==> config.mk <==
export PLATFORM = asap7
export DESIGN_NAME = volume_cmd_arbiter
export DESIGN_NICKNAME = d
export VERILOG_FILES = /design/src/rtl/volume_cmd_arbiter.sv
export SDC_FILE = /design/constraint.sdc
export NUM_CORES = 1
export LEC_CHECK = 0
export BUFFER_PORTS_ARGS = -buffer_cell BUFx2_ASAP7_75t_R
export CORE_MARGIN = 3
export CORE_UTILIZATION = 40
export CORNER = WC
export DETAILED_ROUTE_END_ITERATION = 12
export GPL_ROUTABILITY_DRIVEN = 1
export GPL_TIMING_DRIVEN = 0
export MAX_ROUTING_LAYER = M5
export SLEW_MARGIN = 10
export SYNTH_ARGS = -nofsm -noshare
export SYNTH_HDL_FRONTEND = slang
export SYNTH_SLANG_ARGS = --single-unit
==> constraint.sdc <==
# times in ps, capacitances in fF
create_clock -name CLK -period 420 [get_ports CLK]
set_input_delay 0 -clock CLK [delete_from_list [all_inputs] [get_ports CLK]]
set_output_delay 0 -clock CLK [all_outputs]
set_load 5 [all_outputs]
==> src/rtl/volume_cmd_arbiter.sv <==
// volume_cmd_arbiter: two-requester round-robin arbiter that converts the
// granted requester's held volume key into single-cycle step strobes with
// press-and-hold auto-repeat.
//
// Build option: define VOLCTRL_AUTOREPEAT_EN to enable auto-repeat.
// Undefined (default), the REPEAT state and the delay counter are removed
// and every press yields exactly one step.
module volume_cmd_arbiter #(
  parameter int REPEAT_DELAY  = 25_000_000,
  parameter int REPEAT_PERIOD = 5_000_000,
  parameter int CNT_W         = 32
) (
  input  logic CLK,
  input  logic RESETn,
  input  logic A_UP,
  input  logic A_DOWN,
  input  logic B_UP,
  input  logic B_DOWN,
  output logic VOLUP,
  output logic VOLDOWN,
  output logic VOLVALID,
  output logic GRANT_A,
  output logic GRANT_B
);

  typedef enum logic [1:0] {
    CMD_NONE = 2'b00,
    CMD_UP   = 2'b01,
    CMD_DOWN = 2'b10
  } cmd_t;

  typedef enum logic {
    OWN_A = 1'b0,
    OWN_B = 1'b1
  } owner_t;

  typedef enum logic [1:0] {
    S_IDLE   = 2'b00,
    S_DELAY  = 2'b01,
    S_REPEAT = 2'b10
  } state_t;

  // Reject parameter values that would make the counter compare unreachable.
  if (REPEAT_DELAY < 1 || REPEAT_PERIOD < 1 || CNT_W < 1) begin : g_bad_param
    $error("volume_cmd_arbiter: REPEAT_DELAY, REPEAT_PERIOD and CNT_W must be >= 1");
  end

  // Both keys or no key of one requester is treated as no request at all.
  function automatic cmd_t decode(input logic up, input logic down);
    case ({up, down})
      2'b10:   decode = CMD_UP;
      2'b01:   decode = CMD_DOWN;
      default: decode = CMD_NONE;
    endcase
  endfunction

  state_t r_state;
  owner_t r_owner;
  owner_t r_last_owner;
  cmd_t   r_dir;
  logic   r_volup;
  logic   r_voldown;
  logic   r_volvalid;
  logic   r_grant_a;
  logic   r_grant_b;

  state_t w_state_nxt;
  owner_t w_owner_nxt;
  owner_t w_last_owner_nxt;
  cmd_t   w_dir_nxt;
  logic   w_step;
  cmd_t   w_cmd_a;
  cmd_t   w_cmd_b;
  cmd_t   w_cmd_own;

`ifdef VOLCTRL_AUTOREPEAT_EN
  localparam logic [CNT_W-1:0] DELAY_LAST  = CNT_W'(REPEAT_DELAY - 1);
  localparam logic [CNT_W-1:0] PERIOD_LAST = CNT_W'(REPEAT_PERIOD - 1);
  localparam logic [CNT_W-1:0] CNT_ONE     = CNT_W'(1);

  logic [CNT_W-1:0] r_cnt;
  logic [CNT_W-1:0] w_cnt_nxt;
`endif

  assign w_cmd_a   = decode(A_UP, A_DOWN);
  assign w_cmd_b   = decode(B_UP, B_DOWN);
  // Only the owner's keys matter once a grant is held.
  assign w_cmd_own = (r_owner == OWN_A) ? w_cmd_a : w_cmd_b;

  // Next-state, arbitration and step decision.
  always_comb begin
    // NOTE: every variable gets a default before the case so that no path
    // leaves it unassigned, which would otherwise infer a latch.
    w_state_nxt      = r_state;
    w_owner_nxt      = r_owner;
    w_last_owner_nxt = r_last_owner;
    w_dir_nxt        = r_dir;
    w_step           = 1'b0;
`ifdef VOLCTRL_AUTOREPEAT_EN
    w_cnt_nxt        = r_cnt;
`endif

    case (r_state)
      S_IDLE: begin
        if (w_cmd_a != CMD_NONE || w_cmd_b != CMD_NONE) begin
          // A wins when B is silent, or on a tie when B was served last.
          if (w_cmd_a != CMD_NONE && (w_cmd_b == CMD_NONE || r_last_owner == OWN_B)) begin
            w_owner_nxt = OWN_A;
            w_dir_nxt   = w_cmd_a;
          end else begin
            w_owner_nxt = OWN_B;
            w_dir_nxt   = w_cmd_b;
          end
          w_last_owner_nxt = w_owner_nxt;
          w_step           = 1'b1;
          w_state_nxt      = S_DELAY;
`ifdef VOLCTRL_AUTOREPEAT_EN
          w_cnt_nxt        = '0;
`endif
        end
      end

      S_DELAY: begin
        if (w_cmd_own != r_dir) begin
          w_state_nxt = S_IDLE;
`ifdef VOLCTRL_AUTOREPEAT_EN
        end else if (r_cnt == DELAY_LAST) begin
          w_step      = 1'b1;
          w_cnt_nxt   = '0;
          w_state_nxt = S_REPEAT;
        end else begin
          w_cnt_nxt = r_cnt + CNT_ONE;
`endif
        end
      end

`ifdef VOLCTRL_AUTOREPEAT_EN
      S_REPEAT: begin
        if (w_cmd_own != r_dir) begin
          w_state_nxt = S_IDLE;
        end else if (r_cnt == PERIOD_LAST) begin
          w_step    = 1'b1;
          w_cnt_nxt = '0;
        end else begin
          w_cnt_nxt = r_cnt + CNT_ONE;
        end
      end
`endif

      default: w_state_nxt = S_IDLE;
    endcase
  end

  // FSM and arbitration state register.
  always_ff @(posedge CLK or negedge RESETn) begin
    if (!RESETn) begin
      r_state      <= S_IDLE;
      r_owner      <= OWN_A;
      r_last_owner <= OWN_B;
      r_dir        <= CMD_NONE;
    end else begin
      // NOTE: non-blocking assignments make every flop here sample the
      // pre-edge values, independent of statement order.
      r_state      <= w_state_nxt;
      r_owner      <= w_owner_nxt;
      r_last_owner <= w_last_owner_nxt;
      r_dir        <= w_dir_nxt;
    end
  end

`ifdef VOLCTRL_AUTOREPEAT_EN
  // Cycle counter for the first-repeat delay and the repeat period.
  always_ff @(posedge CLK or negedge RESETn) begin
    if (!RESETn) begin
      r_cnt <= '0;
    end else begin
      r_cnt <= w_cnt_nxt;
    end
  end
`endif

  // Registered outputs: the step strobe lives for exactly one cycle and
  // grants follow the next state, so neither glitches with input changes.
  always_ff @(posedge CLK or negedge RESETn) begin
    if (!RESETn) begin
      r_volvalid <= 1'b0;
      r_volup    <= 1'b0;
      r_voldown  <= 1'b0;
      r_grant_a  <= 1'b0;
      r_grant_b  <= 1'b0;
    end else begin
      r_volvalid <= w_step;
      r_volup    <= w_step && (w_dir_nxt == CMD_UP);
      r_voldown  <= w_step && (w_dir_nxt == CMD_DOWN);
      r_grant_a  <= (w_state_nxt != S_IDLE) && (w_owner_nxt == OWN_A);
      r_grant_b  <= (w_state_nxt != S_IDLE) && (w_owner_nxt == OWN_B);
    end
  end

  assign VOLVALID = r_volvalid;
  assign VOLUP    = r_volup;
  assign VOLDOWN  = r_voldown;
  assign GRANT_A  = r_grant_a;
  assign GRANT_B  = r_grant_b;

endmodule

==> results of run 1 <==
==> cell usage in the layout (no fill, tap or decap) <==
cell	n
INVx2	2
AND5x1	1
AND3x1	5
OR3x1	3
AO21x1	2
AO22x2	1
BUFx2	16
AND2x4	1
AOI21x1	1
DFFASRHQNx1	10
OA211x2	2
AO21x2	1
OR2x2	1
NOR2x1	1
TIEHIx1	10
INVx4	1
NAND2x1	1
XOR2x2	2
OA21x2	2
OAI21x1	3
INVx1	12
==> layout make-up <==
class	instances	area, um^2
fill	98	7.41
inverter	15	0.729
tap	30	0.875
tie	10	0.437
clock buffer	3	0.219
timing repair buffer	13	0.948
sequential	10	3.79
multi-input combinational	27	2.87
==> sequential cells by signal (all words and copies together) (netlist names) <==
name	cells
GRANT_A	1
GRANT_B	1
VOLDOWN	1
VOLUP	1
VOLVALID	1
r_dir	2
r_last_owner	1
r_owner	1
r_state	1
==> final timing paths <==
path / to / slack, ps / cells past startpoint
setup / recovery: GRANT_B / 63 / 5
hold / removal: VOLUP / 2 / 3
setup reg to reg: GRANT_B / 63 / 5
hold reg to reg: r_dir[0] / 96 / 1
max in group asynchronous: r_last_owner / 366 / 4
min in group asynchronous: VOLUP / 8 / 4
==> metal layers <==
metal  vias up  GRT usage  wire length (um)
M7           -          -                 0
M4           7    0.00628                15
M3          22     0.0229                47
M2         254     0.0312                51
M6           0          -                 0
M5           0     0.0175                10
M1         209          -                 -
==> through the flow <==
step	instances	instance area (um^2)
after floorplan	62	7.83
after global placement	102	9.43
after CTS	108	9.87
final	108	9.87
after detailed placement	102	9.43
after global routing	108	9.87
==> report_power, final <==
part           leakage (nW)  internal [mW]  switching, mW
logic                  54.7         0.0211         0.0252
registers              23.7         0.0362        0.00777
clock network          2.83        0.00570        0.00658
total                  81.2         0.0630         0.0395
==> critical path: cells and delay by family (launching register included) <==
family / cells / cell delay (ps)
DFF: 1 / 115
buffers and inverters: 1 / 31
AOI/OAI and AO/OA: 1 / 40
and+or+nand+nor: 3 / 145
==> cell usage after synthesis <==
| cell type | instances | share of area |
|---|---|---|
| OR2x2 | 1 | 0.012 |
| INVx4 | 1 | 0.012 |
| OR3x1 | 3 | 0.035 |
| AO21x2 | 1 | 0.014 |
| AND5x1 | 1 | 0.016 |
| AOI21x1 | 1 | 0.016 |
| INVx2 | 2 | 0.016 |
| INVx1 | 12 | 0.071 |
| AND2x4 | 1 | 0.020 |
| AO22x2 | 1 | 0.020 |
| OAI21x1 | 3 | 0.047 |
| DFFASRHQNx1 | 10 | 0.51 |
| TIEHIx1 | 1 | 0.0059 |
| AO21x1 | 2 | 0.024 |
| XOR2x2 | 2 | 0.043 |
| NOR2x1 | 1 | 0.012 |
| OA21x2 | 2 | 0.027 |
| NAND2x1 | 1 | 0.012 |
| AND3x1 | 5 | 0.059 |
| OA211x2 | 2 | 0.031 |
==> what timing repair did <==
action	4_1_cts	5_1_grt
endpoints found under the hold margin	10	0
hold buffers	3	0
setup buffers	0	0
==> cell families after synthesis <==
family | share of synthesized area
flops | 0.510
other cells | 0.00588
xor+xnor | 0.0431
buf+inv | 0.0980
compound gates | 0.178
simple gates | 0.165
==> results.yml, run 1 <==
clock_tree:
  cts_tree: "built"
  cts_max_level: 1
  clk_pin_slew_ps: 27
  ctsResizeCount: 0
  clock_sinks: 10
  clock_latency_ps: 57
  cts_buffers: 3
  cts.path.max_buffers: 2
  cts_root_buffer: "BUFx2"
critical_path:
  path_class: "register to register"
  r2r-start: "r_owner"
  cp.required_ps: 451
  crit_arrival_ps: 388
  critPathMaxStageDelay_ps: 115
  path_max_fanout: 4
  slowest_stage: "DFFASRHQNx1"
  startpoint_type: "register"
  crit_path_start: "r_owner"
  path_cells: "INVx2, AND3x1, OR3x1, AND5x1, AO22x2"
  setup.worst_path.end_class: "register"
timing:
  worst_pin_slew_ps: 81.0
  clock_skew_ps: 3.69
  period_needed_ps: 357
  tns_ps: 0
  maxSlewHeadroom: 0.747
  drv_slew: 0
  whs_ps: 1.51
  timing.fmax_ghz: 2.80
  finalSetupViolations: 0
  hold_viol: 0
  rsz0062_at_grt: "false"
  fin_crit_sh: 0.850
  worst_slack_ps: 62.8
run_status:
  status: "finished clean"
route:
  wl_per_cell_um: 1.16
  drc: 0
  viasPerCell: 4.56
  drt-initial-drc-count: 16
  vias: 492
  first_pass_iters: 2
  drt_wl_total_um: 125
  antenna_left: 0
synthesis:
  synthCells: 53
  ys_types: 20
  ys_ff_latch: 10
  synth.cell_area_um2: 7.44
  seq_area_frac_synth: 0.510
  ys_warn_count: 1
  synth.avg_cell_area_um2: 0.140
placement:
  gp_congestion: 0.529
  hpwl_um: 112
  pre_cts_ws_ps: 63.2
  io_buffers: 10
die:
  die_x_um: 10.3
  num_io_pins: 11
  die-area_um2: 106
  die_h_um: 10.3
  num_rows: 15
  start_util: 0.430
  core-area_um2: 17.3
cells_and_area:
  layout.nets: 86
  syn2layout_area_growth_pct: 32.7
  antenna_cells: 0
  postLayoutCoreUtil: 0.571
  drive_gt1_frac: 0.372
run:
  max_cap_viol_count: 0
power_and_ir_drop:
  power_mw: 0.103
  ir_worst_vdd_mv: 3.22
  p_leak_nw: 81.2
  cellPowerDensity_mw_per_mm2: 10400
global_routing:
  grtUsageTotal: 0.0202
  grt_pass1_vias: 464
  grt_max_degree: 11
  grt_overflow: 0
  grt_pass1_wl_um: 200
min_path:
  holdCritPathClass: "input pin to register"
  min_from: "B_DOWN"
Note: power is estimated with default switching activity, not from simulation.
==> run 2, diff against run 1 <==
Clock period 420 ps to 290 ps, I/O delays scaled along.
==> run 2 against run 1 <==
The flow now finishes with violations (setup timing). Global-route usage rose by 0.083 points. Combinational power rose by 70%. Via count rose by 2.0%. Cell count rose by 6.5%. Hold slack improved by 5.6 ps. Fmax rose by 7.0%. Sequential cell count did not move. Sequential share of layout area fell by 2.9 points. Power rose by 65%. Critical path depth did not move. Die area did not move. Critical path type unchanged. Critical endpoint unchanged. Largest power group unchanged. Highest routed layer unchanged.
==> results.yml, run 2 (synthesized netlist as in run 1, its figures left out) <==
run_status:
  status: "finished with violations"
  violations: "setup timing"
min_path:
  holdCritPathClass: "input pin to async pin"
critical_path:
  critPathMaxStageDelay_ps: 115
  setup.worst_path.end_class: "register"
  crit_arrival_ps: 364
  startpoint_type: "register"
  path_max_fanout: 4
  slowest_stage: "DFFASRHQNx1"
  path_class: "register to register"
  cp.required_ps: 321
  path_cells: "INVx2, AND3x1, OR3x1, AND5x2, AO22x2"
power_and_ir_drop:
  ir_worst_vdd_mv: 4.96
  cellPowerDensity_mw_per_mm2: 15900
  power_mw: 0.169
  clkPwrFrac: 0.162
  p_seq_frac: 0.374
  switchingPower_mw: 0.0611
  pwr-share-comb: 0.463
  p_leak_nw: 92.0
  swShare: 0.361
  intPower_mw: 0.108
global_routing:
  grt_pass1_vias: 482
  grt_overflow: 0
  grt_pass1_wl_um: 217
  grtUsageTotal: 0.0210
  grt_max_degree: 11
die:
  core-area_um2: 17.3
  die_h_um: 10.3
  num_io_pins: 11
  die-area_um2: 106
  num_rows: 15
  start_util: 0.430
  die_x_um: 10.3
cells_and_area:
  largest_register: "r_dir"
  nFillCells: 108
  layout_commonest_cell: "BUFx2"
  layout.nets: 92
  syn2layout_area_growth_pct: 43.5
  seq_area_um2: 3.79
  largest_reg_flops: 2
  antenna_cells: 0
  postLayoutCoreUtil: 0.618
  drive_gt1_frac: 0.435
  multi_input_area_um2: 3.05
  final_cell_mix: "21 x BUFx2, 12 x INVx1, 10 x DFFASRHQNx1, 10 x TIEHIx1, 5 x AND3x1"
timing:
  clock_skew_ps: 4.48
  timing.fmax_ghz: 3.00
  maxSlewHeadroom: 0.745
  period_needed_ps: 334
  worst_pin_slew_ps: 81.6
  fin_crit_sh: 1.15
  worst_slack_ps: -43.7
  rsz0062_at_grt: "true"
  finalSetupViolations: 6
  hold_viol: 0
  drv_slew: 0
route:
  drt_wl_total_um: 128
  vias: 502
  wl_m4_um: 14
  drc: 0
  antenna_left: 0
  route.m3.wl_um: 52
  top_layer: "M5"
  first_pass_iters: 2
  drt-initial-drc-count: 4
  wl_m2_um: 52
  wl_per_cell_um: 1.11
  viasPerCell: 4.37
clock_tree:
  clock_latency_ps: 57
  cts.path.max_buffers: 2
  cts_max_level: 1
  cts_tree: "built"
  clock_sinks: 10
  cts_root_buffer: "BUFx2"
  cts_buffers: 3
  clk_pin_slew_ps: 30
placement:
  pre_cts_ws_ps: -56.0
  hpwl_um: 115
  gp_congestion: 0.519
  io_buffers: 10
run:
  max_cap_viol_count: 0
[run 2: cell types whose count changed in the layout (fill, tap and decap cells not counted)]
cell    before  now
AND5x2       0    1
AND5x1       1    0
BUFx2       16   21
BUFx8        0    1
BUFx3        0    1
[run 2: final cells by class]
class,count,area share
Multi-Input combinational cell,27,0.286
Timing Repair Buffer,19,0.131
Tie cell,10,0.0410
Sequential cell,10,0.355
Clock buffer,4,0.0369
Inverter,15,0.0683
Tap cell,30,0.0820
[run 2: per-stage QoR]
stage                     cells  hold WS, ps  TNS, ps  instance area, um^2
final                       115         7.12     -160                 10.7
after global routing        115         10.1     -213                 10.7
after CTS                   113         7.46     -187                 10.4
after detailed placement    102         7.41     -201                 9.43
after global placement      102         6.70     -204                 9.43
after floorplan              62        -42.8     -120                 7.83
[run 2: repair_timing]
item                                    in CTS  in global routing
hold buffers                                 3                  0
endpoints found under the hold margin       10                  0
endpoints found under the setup margin       5                  6
gates resized for setup                      1                  1
setup buffers                                4                  2
pin swaps                                    1                  3
[run 2: final timing paths]
check                      startpoint      endpoint  slack [ps]  cells past startpoint
max                           r_owner       GRANT_B         -44                      5
min                            RESETn    r_state[0]           7                      4
max reg2reg                   r_owner       GRANT_B         -44                      5
min reg2reg                  r_dir[0]      r_dir[0]          96                      1
max in group asynchronous      RESETn  r_last_owner         235                      4
min in group CLK               B_DOWN         VOLUP          22                      4
[run 2: metal layers]
layer,up-vias,GRT usage
M7,-,-
M6,0,-
M5,0,0.0142
M4,3,0.00887
M3,17,0.0263
M2,260,0.0312
M1,222,-
[run 2: power by group through the flow]
stage	clock, mW	combinational (mW)	sequential, mW
after floorplan	0	0.0546	0.0627
after global placement	0	0.0674	0.0645
after detailed placement	0	0.0683	0.0642
after CTS	0.0277	0.0744	0.0635
after global routing	0.0289	0.0831	0.0645
final	0.0275	0.0785	0.0634
[run 2: worst max-delay path: cells and delay by family (launching register included)]
family	cells	cell delay, ps
buf+inv	1	25
simple gates	3	133
compound gates	1	34
flops	1	115
==> run 3, diff against run 2 <==
Settings changed: CAP_MARGIN from default to 20, CTS_BUF_LIST from default to BUFx4_ASAP7_75t_R BUFx8_ASAP7_75t_R, MAX_ROUTING_LAYER M5 to default.
==> run 3 against run 2 <==
The run still ends with setup timing unresolved. Worst setup slack better by 0.27 ps. Final area is 0.82% higher. Clock power is 22% higher. Sequential share of layout area is 0.29 points lower. Routed wire length is 3.1% higher. Die area stayed put. Global-route usage is 0.48 points lower. Hold slack worse by 7.0 ps. Via count is 5.8% higher. Sequential cell count stayed put.
==> results.yml, run 3 (synthesized netlist as in run 1, its figures left out) <==
global_routing:
  grtUsageTotal: 0.0162
  grt_max_degree: 11
  grt_pass1_wl_um: 216
  grt_pass1_vias: 485
  grt_overflow: 0
timing:
  tns_ps: -154
  drv_slew: 0
  clock_skew_ps: 2.55
  finalSetupViolations: 6
  hold_viol: 0
  timing.fmax_ghz: 3.00
  worst_slack_ps: -43.4
  fin_crit_sh: 1.15
  whs_ps: 0.163
  rsz0062_at_grt: "true"
  maxSlewHeadroom: 0.741
  period_needed_ps: 333
  worst_pin_slew_ps: 83.0
route:
  viasPerCell: 4.62
  drt-initial-drc-count: 0
  wl_per_cell_um: 1.15
  drc: 0
  wl_m4_um: 19
  route.m3.wl_um: 55
  drt_wl_total_um: 132
  first_pass_iters: 1
  wl_m2_um: 49
  vias: 531
  antenna_left: 0
cells_and_area:
  final_cell_mix: "18 x BUFx2, 12 x INVx1, 10 x DFFASRHQNx1, 10 x TIEHIx1, 5 x AND3x1"
  design_area_um2: 10.8
  syn2layout_area_growth_pct: 44.7
  largest_register: "r_dir"
  postLayoutCoreUtil: 0.623
  largest_reg_flops: 2
  finalNonFillerCells: 115
  layout_commonest_cell: "BUFx2"
  nFillCells: 105
  layout.nets: 92
  seq_area_um2: 3.79
  antenna_cells: 0
  multi_input_area_um2: 3.05
  drive_gt1_frac: 0.435
clock_tree:
  cts_root_buffer: "BUFx4"
  cts_buffers: 3
  cts_max_level: 1
  cts_tree: "built"
  cts.path.max_buffers: 2
  clock_sinks: 10
  clock_latency_ps: 67
  clk_pin_slew_ps: 22
power_and_ir_drop:
  switchingPower_mw: 0.0612
  cellPowerDensity_mw_per_mm2: 16300
  power_mw: 0.176
  p_seq_frac: 0.361
  intPower_mw: 0.114
  swShare: 0.348
  clkPwrFrac: 0.191
  pwr-share-comb: 0.447
  ir_worst_vdd_mv: 5.26
  p_leak_nw: 94.1
critical_path:
  path_max_fanout: 4
  cp.required_ps: 329
  slowest_stage: "DFFASRHQNx1"
  path_cells: "INVx2, AND3x1, OR3x1, AND5x2, AO22x2"
  rrSetupSlack_ps: -43
  reg2reg_depth: 5
  startpoint_type: "register"
  critPathMaxStageDelay_ps: 113
  r2r-start: "r_owner"
  setup.worst_path.end_class: "register"
  crit_arrival_ps: 373
  path_class: "register to register"
  crit_end: "GRANT_B"
  r2r_end: "GRANT_B"
  crit_path_start: "r_owner"
die:
  die_h_um: 10.3
  start_util: 0.430
  die_x_um: 10.3
  num_io_pins: 11
  num_rows: 15
  core-area_um2: 17.3
  die-area_um2: 106
run_status:
  status: "finished with violations"
  violations: "setup timing"
placement:
  dp.cells: 102
  io_buffers: 10
  gp_congestion: 0.473
  pre_cts_ws_ps: -56.0
  hpwl_um: 115
  placed_cell_area_um2: 9.43
run:
  max_cap_viol_count: 0
min_path:
  holdCritPathClass: "input pin to async pin"
[run 3: layout make-up]
cell class / count / share of cell area
Clock buffer: 4 / 0.0447
Inverter: 15 / 0.0678
Multi-Input combinational cell: 27 / 0.283
Sequential cell: 10 / 0.352
Tap cell: 30 / 0.0813
Tie cell: 10 / 0.0407
Timing Repair Buffer: 19 / 0.130
[run 3: worst max-delay path: cells and delay by family (launching register included)]
family                 cells  cell delay [ps]
and+or+nand+nor            3              133
DFF                        1              113
AOI/OAI and AO/OA          1               34
buffers and inverters      1               25
[run 3: worst min path at each step]
stage          startpoint  depth (start not counted)           end  slack, ps
2_1_floorplan      RESETn                          0  r_last_owner        -43
3_3_place_gp       RESETn                          1       GRANT_B          7
3_5_place_dp       RESETn                          1       GRANT_B          7
4_1_cts            RESETn                          4    r_state[0]        0.5
5_1_grt            RESETn                          4    r_state[0]          4
6_report           RESETn                          4    r_state[0]        0.2
[run 3: routing by layer]
metal / share of wire / global-route usage / vias to the layer above
M6: 0 / 0 / 0
M2: 0.37 / 0.0306 / 285
M5: 0.061 / 0.0142 / 0
M7: 0 / 0 / -
M1: - / - / 222
M4: 0.14 / 0.00961 / 3
M3: 0.42 / 0.0263 / 21
[run 3: power by group through the flow]
| stage | clock network, mW | registers (mW) | logic (mW) |
|---|---|---|---|
| 6_report | 0.0336 | 0.0635 | 0.0787 |
| 5_1_grt | 0.0352 | 0.0646 | 0.0831 |
| 4_1_cts | 0.0340 | 0.0636 | 0.0744 |
| 3_5_place_dp | 0 | 0.0642 | 0.0683 |
| 3_3_place_gp | 0 | 0.0645 | 0.0674 |
| 2_1_floorplan | 0 | 0.0627 | 0.0546 |
[run 3: timing repair]
action / CTS / global route
pin swaps: 1 / 3
resized for setup: 1 / 1
setup buffers: 4 / 2
endpoints found under the hold margin: 10 / 0
hold buffers: 3 / 0
endpoints found under the setup margin: 5 / 6
